$ cat src/rtl/fetch_stage_if.sv
// Instruction-memory request/response bundle between fetch_stage (master) and imem (slave).
// One request outstanding; addr is held until valid returns.
interface fetch_stage_if;
  logic        req;
  logic [15:0] addr;
  logic [15:0] rdata;
  logic        valid;

  modport master (output req, output addr, input rdata, input valid);
  modport slave  (input req, input addr, output rdata, output valid);
endinterface

$ cat src/rtl/fetch_stage.sv
// Instruction fetch stage: owns the PC, drives the IF/ID register, one-entry skid, drain on flush.
// Optional FETCH_PERF_CNT_EN adds fetch/bubble counters.
module fetch_stage #(
  parameter logic [15:0] RESET_PC   = 16'h0000,
  parameter logic [15:0] NOP_INSTR  = 16'hE000,
  parameter logic [3:0]  HLT_OPCODE = 4'hF
) (
  input  logic                 i_clk,
  input  logic                 i_rst,
  input  logic                 i_stall,
  input  logic                 i_flush,
  input  logic [15:0]          i_branch_pc,
  fetch_stage_if.master        imem,
  output logic [15:0]          o_curr_pc_fd,
  output logic [15:0]          o_next_pc_fd,
  output logic [15:0]          o_curr_instr_fd,
  output logic                 o_valid_fd,
  output logic                 o_halted
`ifdef FETCH_PERF_CNT_EN
  ,
  output logic [15:0]          o_fetch_cnt,
  output logic [15:0]          o_bubble_cnt
`endif
);

  typedef enum logic [1:0] {StRun, StDrain, StHalt} state_e;

  state_e      r_state, w_state_d;
  logic [15:0] r_pc, w_pc_d;
  logic [15:0] r_drain_addr, w_drain_addr_d;
  logic        r_skid_vld, w_skid_vld_d;
  logic [15:0] r_skid_pc, w_skid_pc_d;
  logic [15:0] r_skid_instr, w_skid_instr_d;
  logic [15:0] r_curr_pc, w_curr_pc_d;
  logic [15:0] r_next_pc, w_next_pc_d;
  logic [15:0] r_instr, w_instr_d;
  logic        r_valid_fd, w_valid_fd_d;
  logic        w_req;
  logic [15:0] w_addr;
  logic        w_resp;
  logic        w_load;

  always_comb begin
    w_req  = 1'b0;
    w_addr = r_pc;
    case (r_state)
      StRun:   w_req = ~r_skid_vld;
      StDrain: begin
        w_req  = 1'b1;
        w_addr = r_drain_addr;
      end
      default: w_req = 1'b0;
    endcase
    if (i_rst) w_req = 1'b0;
    w_resp = (r_state == StRun) && w_req && imem.valid;
  end

  always_comb begin
    w_state_d      = r_state;
    w_pc_d         = r_pc;
    w_drain_addr_d = r_drain_addr;
    w_skid_vld_d   = r_skid_vld;
    w_skid_pc_d    = r_skid_pc;
    w_skid_instr_d = r_skid_instr;
    w_curr_pc_d    = r_curr_pc;
    w_next_pc_d    = r_next_pc;
    w_instr_d      = r_instr;
    w_valid_fd_d   = r_valid_fd;
    w_load         = 1'b0;

    if (i_flush) begin
      w_curr_pc_d  = 16'h0000;
      w_next_pc_d  = 16'h0000;
      w_instr_d    = NOP_INSTR;
      w_valid_fd_d = 1'b0;
      w_skid_vld_d = 1'b0;
      w_pc_d       = i_branch_pc;
      case (r_state)
        // A pending request must be drained so its late response is not mistaken for the target.
        StRun: if (w_req && !imem.valid) begin
          w_drain_addr_d = w_addr;
          w_state_d      = StDrain;
        end
        StDrain: if (imem.valid) w_state_d = StRun;
        default: w_state_d = StRun;
      endcase
    end else begin
      case (r_state)
        StRun: begin
          if (i_stall) begin
            if (w_resp) begin
              w_skid_vld_d   = 1'b1;
              w_skid_pc_d    = r_pc;
              w_skid_instr_d = imem.rdata;
              w_pc_d         = r_pc + 16'd2;
            end
          end else if (r_skid_vld) begin
            w_load       = 1'b1;
            w_skid_vld_d = 1'b0;
            w_curr_pc_d  = r_skid_pc;
            w_next_pc_d  = r_skid_pc + 16'd2;
            w_instr_d    = r_skid_instr;
            w_valid_fd_d = 1'b1;
          end else if (w_resp) begin
            w_load       = 1'b1;
            w_curr_pc_d  = r_pc;
            w_next_pc_d  = r_pc + 16'd2;
            w_instr_d    = imem.rdata;
            w_valid_fd_d = 1'b1;
            w_pc_d       = r_pc + 16'd2;
          end
          if (w_load && (w_instr_d[15:12] == HLT_OPCODE)) w_state_d = StHalt;
        end
        StDrain: if (imem.valid) w_state_d = StRun;
        default: w_state_d = r_state;
      endcase
    end
  end

  always_ff @(posedge i_clk) begin
    if (i_rst) begin
      r_state      <= StRun;
      r_pc         <= RESET_PC;
      r_drain_addr <= 16'h0000;
      r_skid_vld   <= 1'b0;
      r_skid_pc    <= 16'h0000;
      r_skid_instr <= 16'h0000;
      r_curr_pc    <= 16'h0000;
      r_next_pc    <= 16'h0000;
      r_instr      <= NOP_INSTR;
      r_valid_fd   <= 1'b0;
    end else begin
      r_state      <= w_state_d;
      r_pc         <= w_pc_d;
      r_drain_addr <= w_drain_addr_d;
      r_skid_vld   <= w_skid_vld_d;
      r_skid_pc    <= w_skid_pc_d;
      r_skid_instr <= w_skid_instr_d;
      r_curr_pc    <= w_curr_pc_d;
      r_next_pc    <= w_next_pc_d;
      r_instr      <= w_instr_d;
      r_valid_fd   <= w_valid_fd_d;
    end
  end

  assign imem.req        = w_req;
  assign imem.addr       = w_addr;
  assign o_curr_pc_fd    = r_curr_pc;
  assign o_next_pc_fd    = r_next_pc;
  assign o_curr_instr_fd = r_instr;
  assign o_valid_fd      = r_valid_fd;
  assign o_halted        = (r_state == StHalt);

`ifdef FETCH_PERF_CNT_EN
  logic [15:0] r_fetch_cnt, r_bubble_cnt;

  always_ff @(posedge i_clk) begin
    if (i_rst) begin
      r_fetch_cnt  <= 16'h0000;
      r_bubble_cnt <= 16'h0000;
    end else begin
      if (w_load) r_fetch_cnt <= r_fetch_cnt + 16'd1;
      if (!w_load && (r_state != StHalt)) r_bubble_cnt <= r_bubble_cnt + 16'd1;
    end
  end

  assign o_fetch_cnt  = r_fetch_cnt;
  assign o_bubble_cnt = r_bubble_cnt;
`endif

endmodule

$ cat src/flat_wrapper.sv
// flat-port wrapper written by rule: the top's interface ports become plain ports
module fetch_stage_flat 
#(
  parameter logic [15:0] RESET_PC   = 16'h0000,
  parameter logic [15:0] NOP_INSTR  = 16'hE000,
  parameter logic [3:0]  HLT_OPCODE = 4'hF
)
  (i_clk, i_rst, i_stall, i_flush, i_branch_pc, o_curr_pc_fd, o_next_pc_fd, o_curr_instr_fd, o_valid_fd, o_halted, imem_req, imem_addr, imem_rdata, imem_valid);
  fetch_stage_if imem_i ();
  input  logic i_clk;
  input  logic i_rst;
  input  logic i_stall;
  input  logic i_flush;
  input  logic [15:0] i_branch_pc;
  output logic [15:0] o_curr_pc_fd;
  output logic [15:0] o_next_pc_fd;
  output logic [15:0] o_curr_instr_fd;
  output logic o_valid_fd;
  output logic o_halted;
  output wire logic [$bits(imem_i.req)-1:0] imem_req;
  output wire logic [$bits(imem_i.addr)-1:0] imem_addr;
  input wire logic [$bits(imem_i.rdata)-1:0] imem_rdata;
  input wire logic [$bits(imem_i.valid)-1:0] imem_valid;
  assign imem_req = imem_i.req;
  assign imem_addr = imem_i.addr;
  assign imem_i.rdata = imem_rdata;
  assign imem_i.valid = imem_valid;
  fetch_stage #(.RESET_PC(RESET_PC), .NOP_INSTR(NOP_INSTR), .HLT_OPCODE(HLT_OPCODE)) u_core (.i_clk(i_clk), .i_rst(i_rst), .i_stall(i_stall), .i_flush(i_flush), .i_branch_pc(i_branch_pc), .imem(imem_i), .o_curr_pc_fd(o_curr_pc_fd), .o_next_pc_fd(o_next_pc_fd), .o_curr_instr_fd(o_curr_instr_fd), .o_valid_fd(o_valid_fd), .o_halted(o_halted));
endmodule
$ cat config.mk
export PLATFORM = ihp-sg13g2
export DESIGN_NAME = fetch_stage_flat
export DESIGN_NICKNAME = d
export VERILOG_FILES = /design/src/rtl/fetch_stage_if.sv /design/src/rtl/fetch_stage.sv /design/src/flat_wrapper.sv
export SDC_FILE = /design/constraint.sdc
export NUM_CORES = 1
export LEC_CHECK = 0
export BUFFER_PORTS_ARGS = -buffer_cell sg13g2_buf_2
export CELL_PAD_IN_SITES_DETAIL_PLACEMENT = 0
export CELL_PAD_IN_SITES_GLOBAL_PLACEMENT = 2
export CORE_ASPECT_RATIO = 0.75
export CORE_MARGIN = 20
export CORE_UTILIZATION = 39
export DETAILED_ROUTE_END_ITERATION = 8
export GPL_ROUTABILITY_DRIVEN = 0
export PLACE_DENSITY_LB_ADDON = 0.05
export SYNTH_ARGS = -nofsm -noshare
export SYNTH_HDL_FRONTEND = slang
export SYNTH_SLANG_ARGS = --single-unit
$ cat constraint.sdc
create_clock -name i_clk -period 1.75 [get_ports i_clk]
set_clock_uncertainty 0.15 [all_clocks]
set_input_delay 0.0875 -clock i_clk [delete_from_list [all_inputs] [get_ports i_clk]]
set_output_delay 0.0875 -clock i_clk [all_outputs]
set_load 0.1 [all_outputs]
==> metrics.md, run 1 <==
| Metric | Value |
|---|---|
| Dpl hpwl | 22.2 mm |
| Max-slew headroom | 86.9% |
| Pins over their fanout limit | 1 |
| Post-synthesis compound-gate area fraction | 11.0% |
| Arr. time, crit path | 1390 ps |
| Initial antenna violation count | 0 |
| Post-synthesis area per instance | 16.7 um^2 |
| Area share of the largest cell type after synthesis | 44.9% |
| Core ar. | 31,200 um^2 |
| Vias | 5,766 |
| Largest fanout on the critical path | 8 |
| Min Tclk post-route | 1630 ps |
| Slew Viols, Final | 0 |
| Critical-path top delay cell | dfrbpq_1 |
| CP required | 1510 ps |
| Inserted Diodes | 0 |
| XOR/XNOR Fraction of Synth Area | 4.28% |
| Worst-Skew Late Latency | 370 ps |
| Synthesized instance count | 749 |
| Row count | 40 |
| Sequential-to-total area share from yosys stat | 44.9% |
| Bufs on Longest Clock Path | 3 |
| Die Y | 195 um |
| TritonCTS Buffers | 49 |
| Post-synth top area cell | dfrbpq_1 |
| Clock sinks | 115 |
| Final core utilization | 51.6% |
| Total Nets Final | 1,102 |
| Max-cap viol count | 0 |
| PD cells | 507 nW/um^2 |
| Critical Path Source Type | register |
| CP Class | reg2out |
| Cell Area, Synth | 12,500 um^2 |
| Worst-path clk slew | 30 ps |
| Final cell count without fillers | 1,076 |
| H-tree depth | 5 |
| Synth area leaders | dfrbpq_1, nand2_1, mux2_1 |
| Crit path largest cell delay | 250 ps |
| Syn. warnings | 1 |
| Total track usage | 7.80% |
| Vias in the first global route | 6,477 |
| Combinational family with the most area after synthesis | simple AND/OR/NAND/NOR gates |
| RSZ-0062 raised after global routing | true |
| Crit share post-route | 93.1% |
| WL final | 28.1 mm |
| TritonCTS clock tree | built |
| Largest net degree at the start of global routing | 17 |
| Seq cells post-synth | 115 |
| Worst hold-check path type | in2reg |
| Layout cell share with drive strength beyond 1 | 22.3% |
| Starting DRC count in detailed routing | 164 |
| Layout area overhead | 28.3% |
| Max VDD drop | 6.98 mV |
| # fillers | 1,830 |
| Grt ovf | 0 |
| Drt wl/cell | 26.1 um |
| Die area | 48,200 um^2 |
| Status | finished, violations left |
| Failing checks | fanout limit |
| Final hold vios | 0 |
| Fmax | 614 MHz |
| DRC Markers | 0 |
| Post-route ant nets | 0 |
| CTS root buf | buf_8 |
| Count of final setup violators | 0 |
| P_leak | 1.04 uW |
| Routed vias/inst | 5.36 |
| Least-Margin Pin Slew | 328 ps |
| Post-synthesis mux area share | 5.38% |
| CP endpoint kind | primary output |
| Worst-path cell chain | inv_1 > nor2_1 > buf_4 > mux2_1 > buf_2 |
| Placed Instances | 974 |
| Port bufs | 103 |
| I/O pins | 104 |
| Die X | 247 um |
| Drt pass-1 iters | 4 |
| Initial core utilization | 40.2% |
| First-pass GRT wire length | 43.3 mm |
| Simple-gate share of the synthesized area | 24.0% |
| N_taps | 0 |
| Distinct cells, synth | 38 |
metal layers:
metal | wire, um | share of wire [%] | up-vias | global-route usage, %
Metal2 | 13400 | 48 | 2605 | 16.5
Metal3 | 14600 | 52 | 21 | 14.8
Metal1 | - | - | 3140 | -
Metal5 | 0 | 0 | - | 0
Metal4 | 98 | 0.35 | 0 | 0
stage by stage:
| step | cell area, um^2 | total power (uW) | setup TNS (ps) | hold slack, ps | setup WS, ps |
|---|---|---|---|---|---|
| 6_report | 16100 | 8160 | 0 | 117 | 121 |
| 4_1_cts | 16000 | 8200 | 0 | 76.1 | 27.4 |
| 3_5_place_dp | 13800 | 4310 | 0 | 117 | 208 |
| 5_1_grt | 16100 | 8420 | -16.9 | 77.3 | -14.4 |
| 3_3_place_gp | 13800 | 4300 | 0 | 114 | 235 |
| 2_1_floorplan | 13400 | 4180 | 0 | 36.7 | 261 |
final cells by class:
cell class | count | area, um^2 | area share, %
clock buffer | 49 | 1500 | 9.35
clock inverter | 13 | 70.8 | 0.440
inverter | 14 | 81.6 | 0.507
multi-input combinational | 538 | 5590 | 34.7
sequential | 115 | 5630 | 35.0
tie | 115 | 835 | 5.19
timing repair buffer | 232 | 2370 | 14.8
cells by family after synthesis:
kind of cell | Yosys count
multiplexers | 37
AND/OR/NAND/NOR | 337
other | 1
AO/OA/AOI/OAI | 127
buffers and inverters | 95
flip-flops | 115
XOR/XNOR | 37
layout by cell type (no fill, tap or decap), types with 10 or more instances in the layout:
cell type	netlist	final
or3_1	15	15
mux2_1	35	35
buf_16	6	16
nor2_1	78	78
a21oi_2	32	32
inv_1	13	26
nand2_1	88	88
nor2b_1	15	15
o21ai_1	36	36
buf_4	12	19
buf_1	30	77
nand2_2	31	31
tiehi	1	115
dlygate4sd3_1	0	40
nand4_1	10	10
dfrbpq_1	115	115
nor3_1	39	39
nand3_1	26	26
buf_8	18	34
buf_2	15	95
xnor2_1	32	32
nor4_1	11	11
a22oi_1	12	12
a21oi_1	41	41
worst max-delay path, delay by kind of cell (launching register included):
kind	cells	cell delay (ps)
and+or+nand+nor	1	120
buffers and inverters	3	470
DFF	1	250
muxes	1	190
flip-flops by register name, summed over array words and instances (netlist names):
name,cells
u_core.o_curr_instr_fd,16
u_core.o_next_pc_fd,16
u_core.r_drain_addr,16
u_core.r_pc,16
u_core.r_skid_instr,16
u_core.r_skid_pc,16
u_core.o_curr_pc_fd,15
u_core.r_state,2
u_core.o_valid_fd,1
u_core.r_skid_vld,1
Yosys cell counts:
library cell and n:
a21o_1 4, a21oi_1 41, a21oi_2 32, a221oi_1 2, a22oi_1 12, and2_1 4, and3_1 2, and4_1 2
buf_1 30, buf_16 6, buf_2 15, buf_4 12, buf_8 18, dfrbpq_1 115, inv_1 13, inv_4 1
mux2_1 35, mux2_2 2, nand2_1 88, nand2_2 31, nand2b_1 2, nand3_1 26, nand3b_1 1, nand4_1 10
nor2_1 78, nor2_2 2, nor2b_1 15, nor3_1 39, nor3_2 6, nor4_1 11, nor4_2 2, o21ai_1 36
or2_1 2, or3_1 15, or4_1 1, tiehi 1, xnor2_1 32, xor2_1 5
path summary, 6_finish.rpt:
| path | startpoint | end | slack (ps) | depth (start not counted) |
|---|---|---|---|---|
| max reg2reg | u_core.r_pc[3] | u_core.r_pc[13] | 190 | 7 |
| max | u_core.r_state[0] | imem_addr[9] | 120 | 5 |
| min reg2reg | u_core.o_curr_instr_fd[6] | u_core.o_curr_instr_fd[6] | 140 | 2 |
| min | imem_rdata[11] | u_core.r_skid_instr[11] | 120 | 4 |
timing repair:
item                                    CTS  global route
gates resized for setup                   2            17
hold buffers                             40             0
endpoints found under the setup margin   16            16
setup buffers                             0             0
endpoints found under the hold margin    61             0
where the power goes:
group          switching [uW]  internal, uW
registers                40.5          3640
clock network            1090          2730
logic                     430           236
total                    1560          6600
Note: power is estimated with default switching activity, not from simulation.
==> inputs of run 2 (changes only) <==
Settings changed: CORE_ASPECT_RATIO 0.75 to 1.5.
==> run 2 against run 1 <==
  * The run still ends with fanout limit unresolved
  * Clock-buffer cell count did not move
  * Combinational power fell by 2%
  * Non-clock buffer count rose by 5
  * Critical path depth did not move
  * Die area rose by 0.31%
  * Critical path type unchanged
  * Critical endpoint is now imem_addr[1]
  * Largest cell class unchanged
==> metrics.md, run 2 (synthesis results as in run 1) <==
| Metric | Value |
|---|---|
| I/O pins | 104 |
| # fillers | 1,840 |
| Initial antenna violation count | 0 |
| Die area | 48,400 um^2 |
| Critical Path Source Type | register |
| Status | finished, violations left |
| TritonCTS clock tree | built |
| Critical-path top delay cell | dfrbpq_1 |
| Vias in the first global route | 6,340 |
| P_leak | 1.05 uW |
| CP endpoint kind | primary output |
| Max-cap viol count | 0 |
| Port bufs | 103 |
| Crit path max-delay family | buffers and inverters |
| Total Nets Final | 1,107 |
| Layout cell share with drive strength beyond 1 | 22.4% |
| Crit path buf inv count | 3 |
| Bufs on Longest Clock Path | 3 |
| TritonCTS Buffers | 49 |
| Least-Margin Pin Slew | 359 ps |
| CP required | 1510 ps |
| Post-route ant nets | 0 |
| Most frequent cells in the layout | tiehi, dfrbpq_1, buf_2 |
| Final hold vios | 0 |
| Dpl hpwl | 21.7 mm |
| Worst hold-check path type | in2reg |
| Layout area overhead | 28.6% |
| Die X | 186 um |
| Multi-input gate area | 5600 um^2 |
| Worst-Skew Late Latency | 360 ps |
| First-pass GRT wire length | 42.8 mm |
| Core ar. | 31,400 um^2 |
| PD cells | 506 nW/um^2 |
| Total track usage | 7.67% |
| Register Area | 5640 um^2 |
| Hold slack | 98.6 ps |
| Min Tclk post-route | 1640 ps |
| Largest net degree at the start of global routing | 17 |
| Setup WS post-layout | 115 ps |
| Row count | 57 |
| Max VDD drop | 6.08 mV |
| Crit share post-route | 93.4% |
| Slew Viols, Final | 0 |
| Crit path largest cell delay | 230 ps |
| H-tree depth | 5 |
| Worst-path cell chain | inv_1 > nor2_2 > buf_2 > mux2_1 > buf_2 |
| Fmax | 612 MHz |
| Arr. time, crit path | 1400 ps |
| Clock sinks | 115 |
| Pins over their fanout limit | 1 |
| Commonest non-fill, non-tap cell in the layout | tiehi |
| CP Class | reg2out |
| N_taps | 0 |
| Starting DRC count in detailed routing | 216 |
| Count of final setup violators | 0 |
| Drt pass-1 iters | 4 |
| Routed vias/inst | 5.38 |
| CP dominant cell by count | buf_2 |
| CTS root buf | buf_8 |
| Largest fanout on the critical path | 7 |
| Grt ovf | 0 |
| Pre-CTS WS | 236 ps |
| Max-slew headroom | 85.7% |
| Failing checks | fanout limit |
| RSZ-0062 raised after global routing | false |
| Worst-path clk slew | 30 ps |
| Inserted Diodes | 0 |
| WL final | 27.4 mm |
| Vias | 5,817 |
| Initial core utilization | 39.9% |
| Drt wl/cell | 25.3 um |
| DRC Markers | 0 |
| Die Y | 260 um |
| TNS Setup | 0 ps |
## run 2: cell count changes in the layout (fill, tap and decap cells not counted)
cell,change
buf_2,+14
buf_16,+1
buf_4,-17
dfrbpq_1,-1
nand2_2,+1
dfrbpq_2,+1
buf_1,+2
dlygate4sd3_1,+4
nor2_1,-1
nor2_2,+1
buf_8,+1
nand2_1,-1
## run 2: what timing repair did
action / in CTS / in global routing
hold buffers: 44 / 0
setup endpoints to repair: 15 / 16
resized for setup: 2 / 4
setup buffers: 0 / 0
hold endpoints to repair: 63 / 0
## run 2: worst paths after layout
check,from,to,slack [ps],cells after the start
max,u_core.r_state[0],imem_addr[1],110,5
min,i_rst,u_core.r_drain_addr[5],100,3
min reg2reg,u_core.o_next_pc_fd[8],u_core.o_next_pc_fd[8],140,2
max reg2reg,u_core.r_skid_vld,u_core.r_state[0],160,7
## run 2: through the flow
stage / total power (uW) / std cells / util (%) / instance area [um^2]
3_5_place_dp: 4300 / 975 / 43.9 / 13800
4_1_cts: 8220 / 1081 / 51.2 / 16100
3_3_place_gp: 4300 / 975 / 43.9 / 13800
2_1_floorplan: 4180 / 863 / - / 13400
6_report: 8170 / 1081 / 51.3 / 16100
5_1_grt: 8430 / 1081 / 51.3 / 16100
## run 2: area by class of cell
type / instances / area share [%]
Tie cell: 115 / 5.18
Multi-Input combinational cell: 538 / 34.7
Clock inverter: 13 / 0.439
Timing Repair Buffer: 237 / 14.9
Inverter: 14 / 0.506
Sequential cell: 115 / 34.9
Clock buffer: 49 / 9.33
## run 2: metal layers
| metal | routed length [um] | GRT usage (%) | vias to the layer above |
|---|---|---|---|
| Metal3 | 12500 | 12.6 | 56 |
| Metal5 | 8 | 0 | - |
| Metal2 | 14600 | 18.5 | 2597 |
| Metal1 | - | - | 3161 |
| Metal4 | 289 | 0.0449 | 3 |
## run 2: power breakdown
part	switching [uW]	total [uW]	internal [uW]
clock	1110	3830	2730
sequential	38.2	3680	3640
combinational	421	656	236
total	1570	8170	6600
## run 2: worst register-to-register path, stage by stage, from the launching register on
cell and delay [ps]:
dfrbpq_2 230, inv_4 70, nand2_2 70, a21oi_1 80, dlygate4sd3_1 380, a21oi_1 60
dlygate4sd3_1 390, nor2_1 50
==> inputs of run 3 (changes only) <==
Settings changed: CORE_MARGIN 20 to not set.
==> run 3 against run 2 <==
  * The flow still finishes with violations (fanout limit)
  * Fmax decreased by 0.88%
  * Final cell count increased by 0.74%
  * Utilization increased by 0.47 points
  * Global-route usage increased by 0.31 points
  * Total power increased by 0.11%
  * Flip-flop and latch count unchanged
  * Clock power about the same
  * Non-clock buffer count increased by 8
  * Sequential power about the same
  * Hold slack improved by 21 ps
  * Critical endpoint is now u_core.r_state[0]
==> metrics.md, run 3 (synthesis results as in run 1) <==
| Metric | Value |
|---|---|
| First-pass GRT wire length | 42.1 mm |
| DRC Markers | 0 |
| PD cells | 502 nW/um^2 |
| Final core utilization | 51.8% |
| Vias | 5,805 |
| Logic pwr share | 8.3% |
| Hold slack | 120 ps |
| Flop pwr share | 44.9% |
| I/O pins | 104 |
| Int Pwr | 6620 uW |
| Starting DRC count in detailed routing | 247 |
| TritonCTS clock tree | built |
| Layout area overhead | 29.8% |
| CP endpoint kind | register |
| Clock Power Share | 46.8% |
| N_taps | 0 |
| Critical-path top delay cell | dlygate4sd3_1 |
| Die X | 181 um |
| CTS root buf | buf_8 |
| Count of final setup violators | 0 |
| Worst-Skew Late Latency | 380 ps |
| Commonest non-fill, non-tap cell in the layout | tiehi |
| Bufs on Longest Clock Path | 3 |
| Final hold vios | 0 |
| Routed vias/inst | 5.33 |
| Crit share post-route | 94.3% |
| Grt ovf | 0 |
| Worst hold-check path type | in2reg |
| Clock sinks | 115 |
| Crit path largest cell delay | 380 ps |
| Post-route ant nets | 0 |
| Worst r2r path cells | 6 |
| H-tree depth | 5 |
| Critical Path Source Type | primary input |
| WL final | 27.1 mm |
| CP Class | in2reg |
| P_leak | 1.04 uW |
| Vias in the first global route | 6,381 |
| RR Endpoint | u_core.r_state[0] |
| Max-cap viol count | 0 |
| Dpl hpwl | 21.3 mm |
| R2R Setup Slk | 120 ps |
| Largest net degree at the start of global routing | 17 |
| Worst-path cell chain | dlygate4sd3_1 > buf_2 > buf_2 > nand2_2 > a21oi_1 > a21oi_1 > dlygate4sd3_1 > nor2_1 > dlygate4sd3_1 |
| Dpl cell area | 13,800 um^2 |
| Initial antenna violation count | 0 |
| Die Y | 255 um |
| Pins over their fanout limit | 1 |
| TNS Setup | 0 ps |
| Crit path max-delay family | buffers and inverters |
| CP dominant cell by count | dlygate4sd3_1 |
| HP Start | imem_rdata[10] |
| RSZ-0062 raised after global routing | false |
| Max-slew headroom | 88.5% |
| Hold Path End | u_core.r_skid_instr[10] |
| Final instance area | 16,300 um^2 |
| Most frequent cells in the layout | tiehi, dfrbpq_1, buf_2 |
| Crit path buf inv count | 5 |
| Inserted Diodes | 0 |
| Min Tclk post-route | 1650 ps |
| Status | finished, violations left |
| Largest fanout on the critical path | 6 |
| Die area | 46,200 um^2 |
| Arr. time, crit path | 1760 ps |
| CP required | 1860 ps |
| Switching share of power | 19.1% |
| Worst-path clk slew | 30 ps |
| Reg2reg start | u_core.r_state[1] |
| Drt wl/cell | 24.9 um |
| Fmax | 606 MHz |
| Psw | 1560 uW |
| Layout cell share with drive strength beyond 1 | 22.2% |
| Row count | 57 |
| Drt pass-1 iters | 4 |
| Failing checks | fanout limit |
| Port bufs | 103 |
| Hold depth | 4 |
| Total Nets Final | 1,115 |
| Slew Viols, Final | 0 |
| Total track usage | 7.98% |
| TritonCTS Buffers | 49 |
| Core ar. | 31,400 um^2 |
| Max VDD drop | 12.3 mV |
| Initial core utilization | 39.9% |
| Least-Margin Pin Slew | 288 ps |
-- run 3: how the worst max path moves through the flow --
stage / slack (ps) / cells after the start / startpoint / end
final: 100 / 9 / i_flush / u_core.r_state[0]
after detailed placement: 180 / 6 / u_core.r_state[1] / u_core.r_skid_instr[4]
after global routing: 0.8 / 5 / u_core.r_state[0] / imem_addr[3]
after global placement: 210 / 7 / u_core.r_state[1] / u_core.r_pc[9]
after CTS: 50 / 7 / u_core.r_skid_vld / u_core.r_state[0]
after floorplan: 260 / 7 / u_core.r_state[0] / u_core.r_drain_addr[15]
-- run 3: final cells by class --
type | instances | area (um^2)
clock buffer | 49 | 1500
clock inverter | 13 | 70.8
fill | 1849 | 15200
inverter | 14 | 81.6
multi-input combinational | 538 | 5600
sequential | 115 | 5640
tie | 115 | 835
timing repair buffer | 245 | 2550
-- run 3: repair_timing --
item	in CTS	in global routing
hold buffers	46	0
setup buffers	0	1
resized for setup	5	18
pin swaps	0	1
setup endpoints to repair	15	17
hold endpoints to repair	64	0
-- run 3: per-layer routing --
layer	global-route usage (%)	vias to the layer above	routed length [um]
Metal5	0	-	0
Metal4	0	0	262
Metal2	19.7	2603	14400
Metal3	13.0	34	12500
Metal1	-	3168	-
-- run 3: stage by stage --
step / setup slack [ps] / total power, uW / cells
after detailed placement: 185 / 4300 / 980
after floorplan: 261 / 4180 / 863
after CTS: 47.9 / 8210 / 1088
after global placement: 214 / 4300 / 980
after global routing: 0.812 / 8440 / 1089
final: 100 / 8180 / 1089
-- run 3: power by group through the flow --
stage	Clock, uW	Combinational, uW	Sequential, uW
finish	3830	676	3670
global route	4030	735	3680
detailed placement	0	599	3700
CTS	3870	666	3670
floorplan	0	442	3740
global placement	0	597	3700
-- run 3: worst register-to-register path, stage delays in order, from the launching register on --
cell           delay, ps
dfrbpq_1             240
inv_1                120
nor3_1               130
a21oi_1               50
dlygate4sd3_1        380
nor2_1                60
dlygate4sd3_1        380
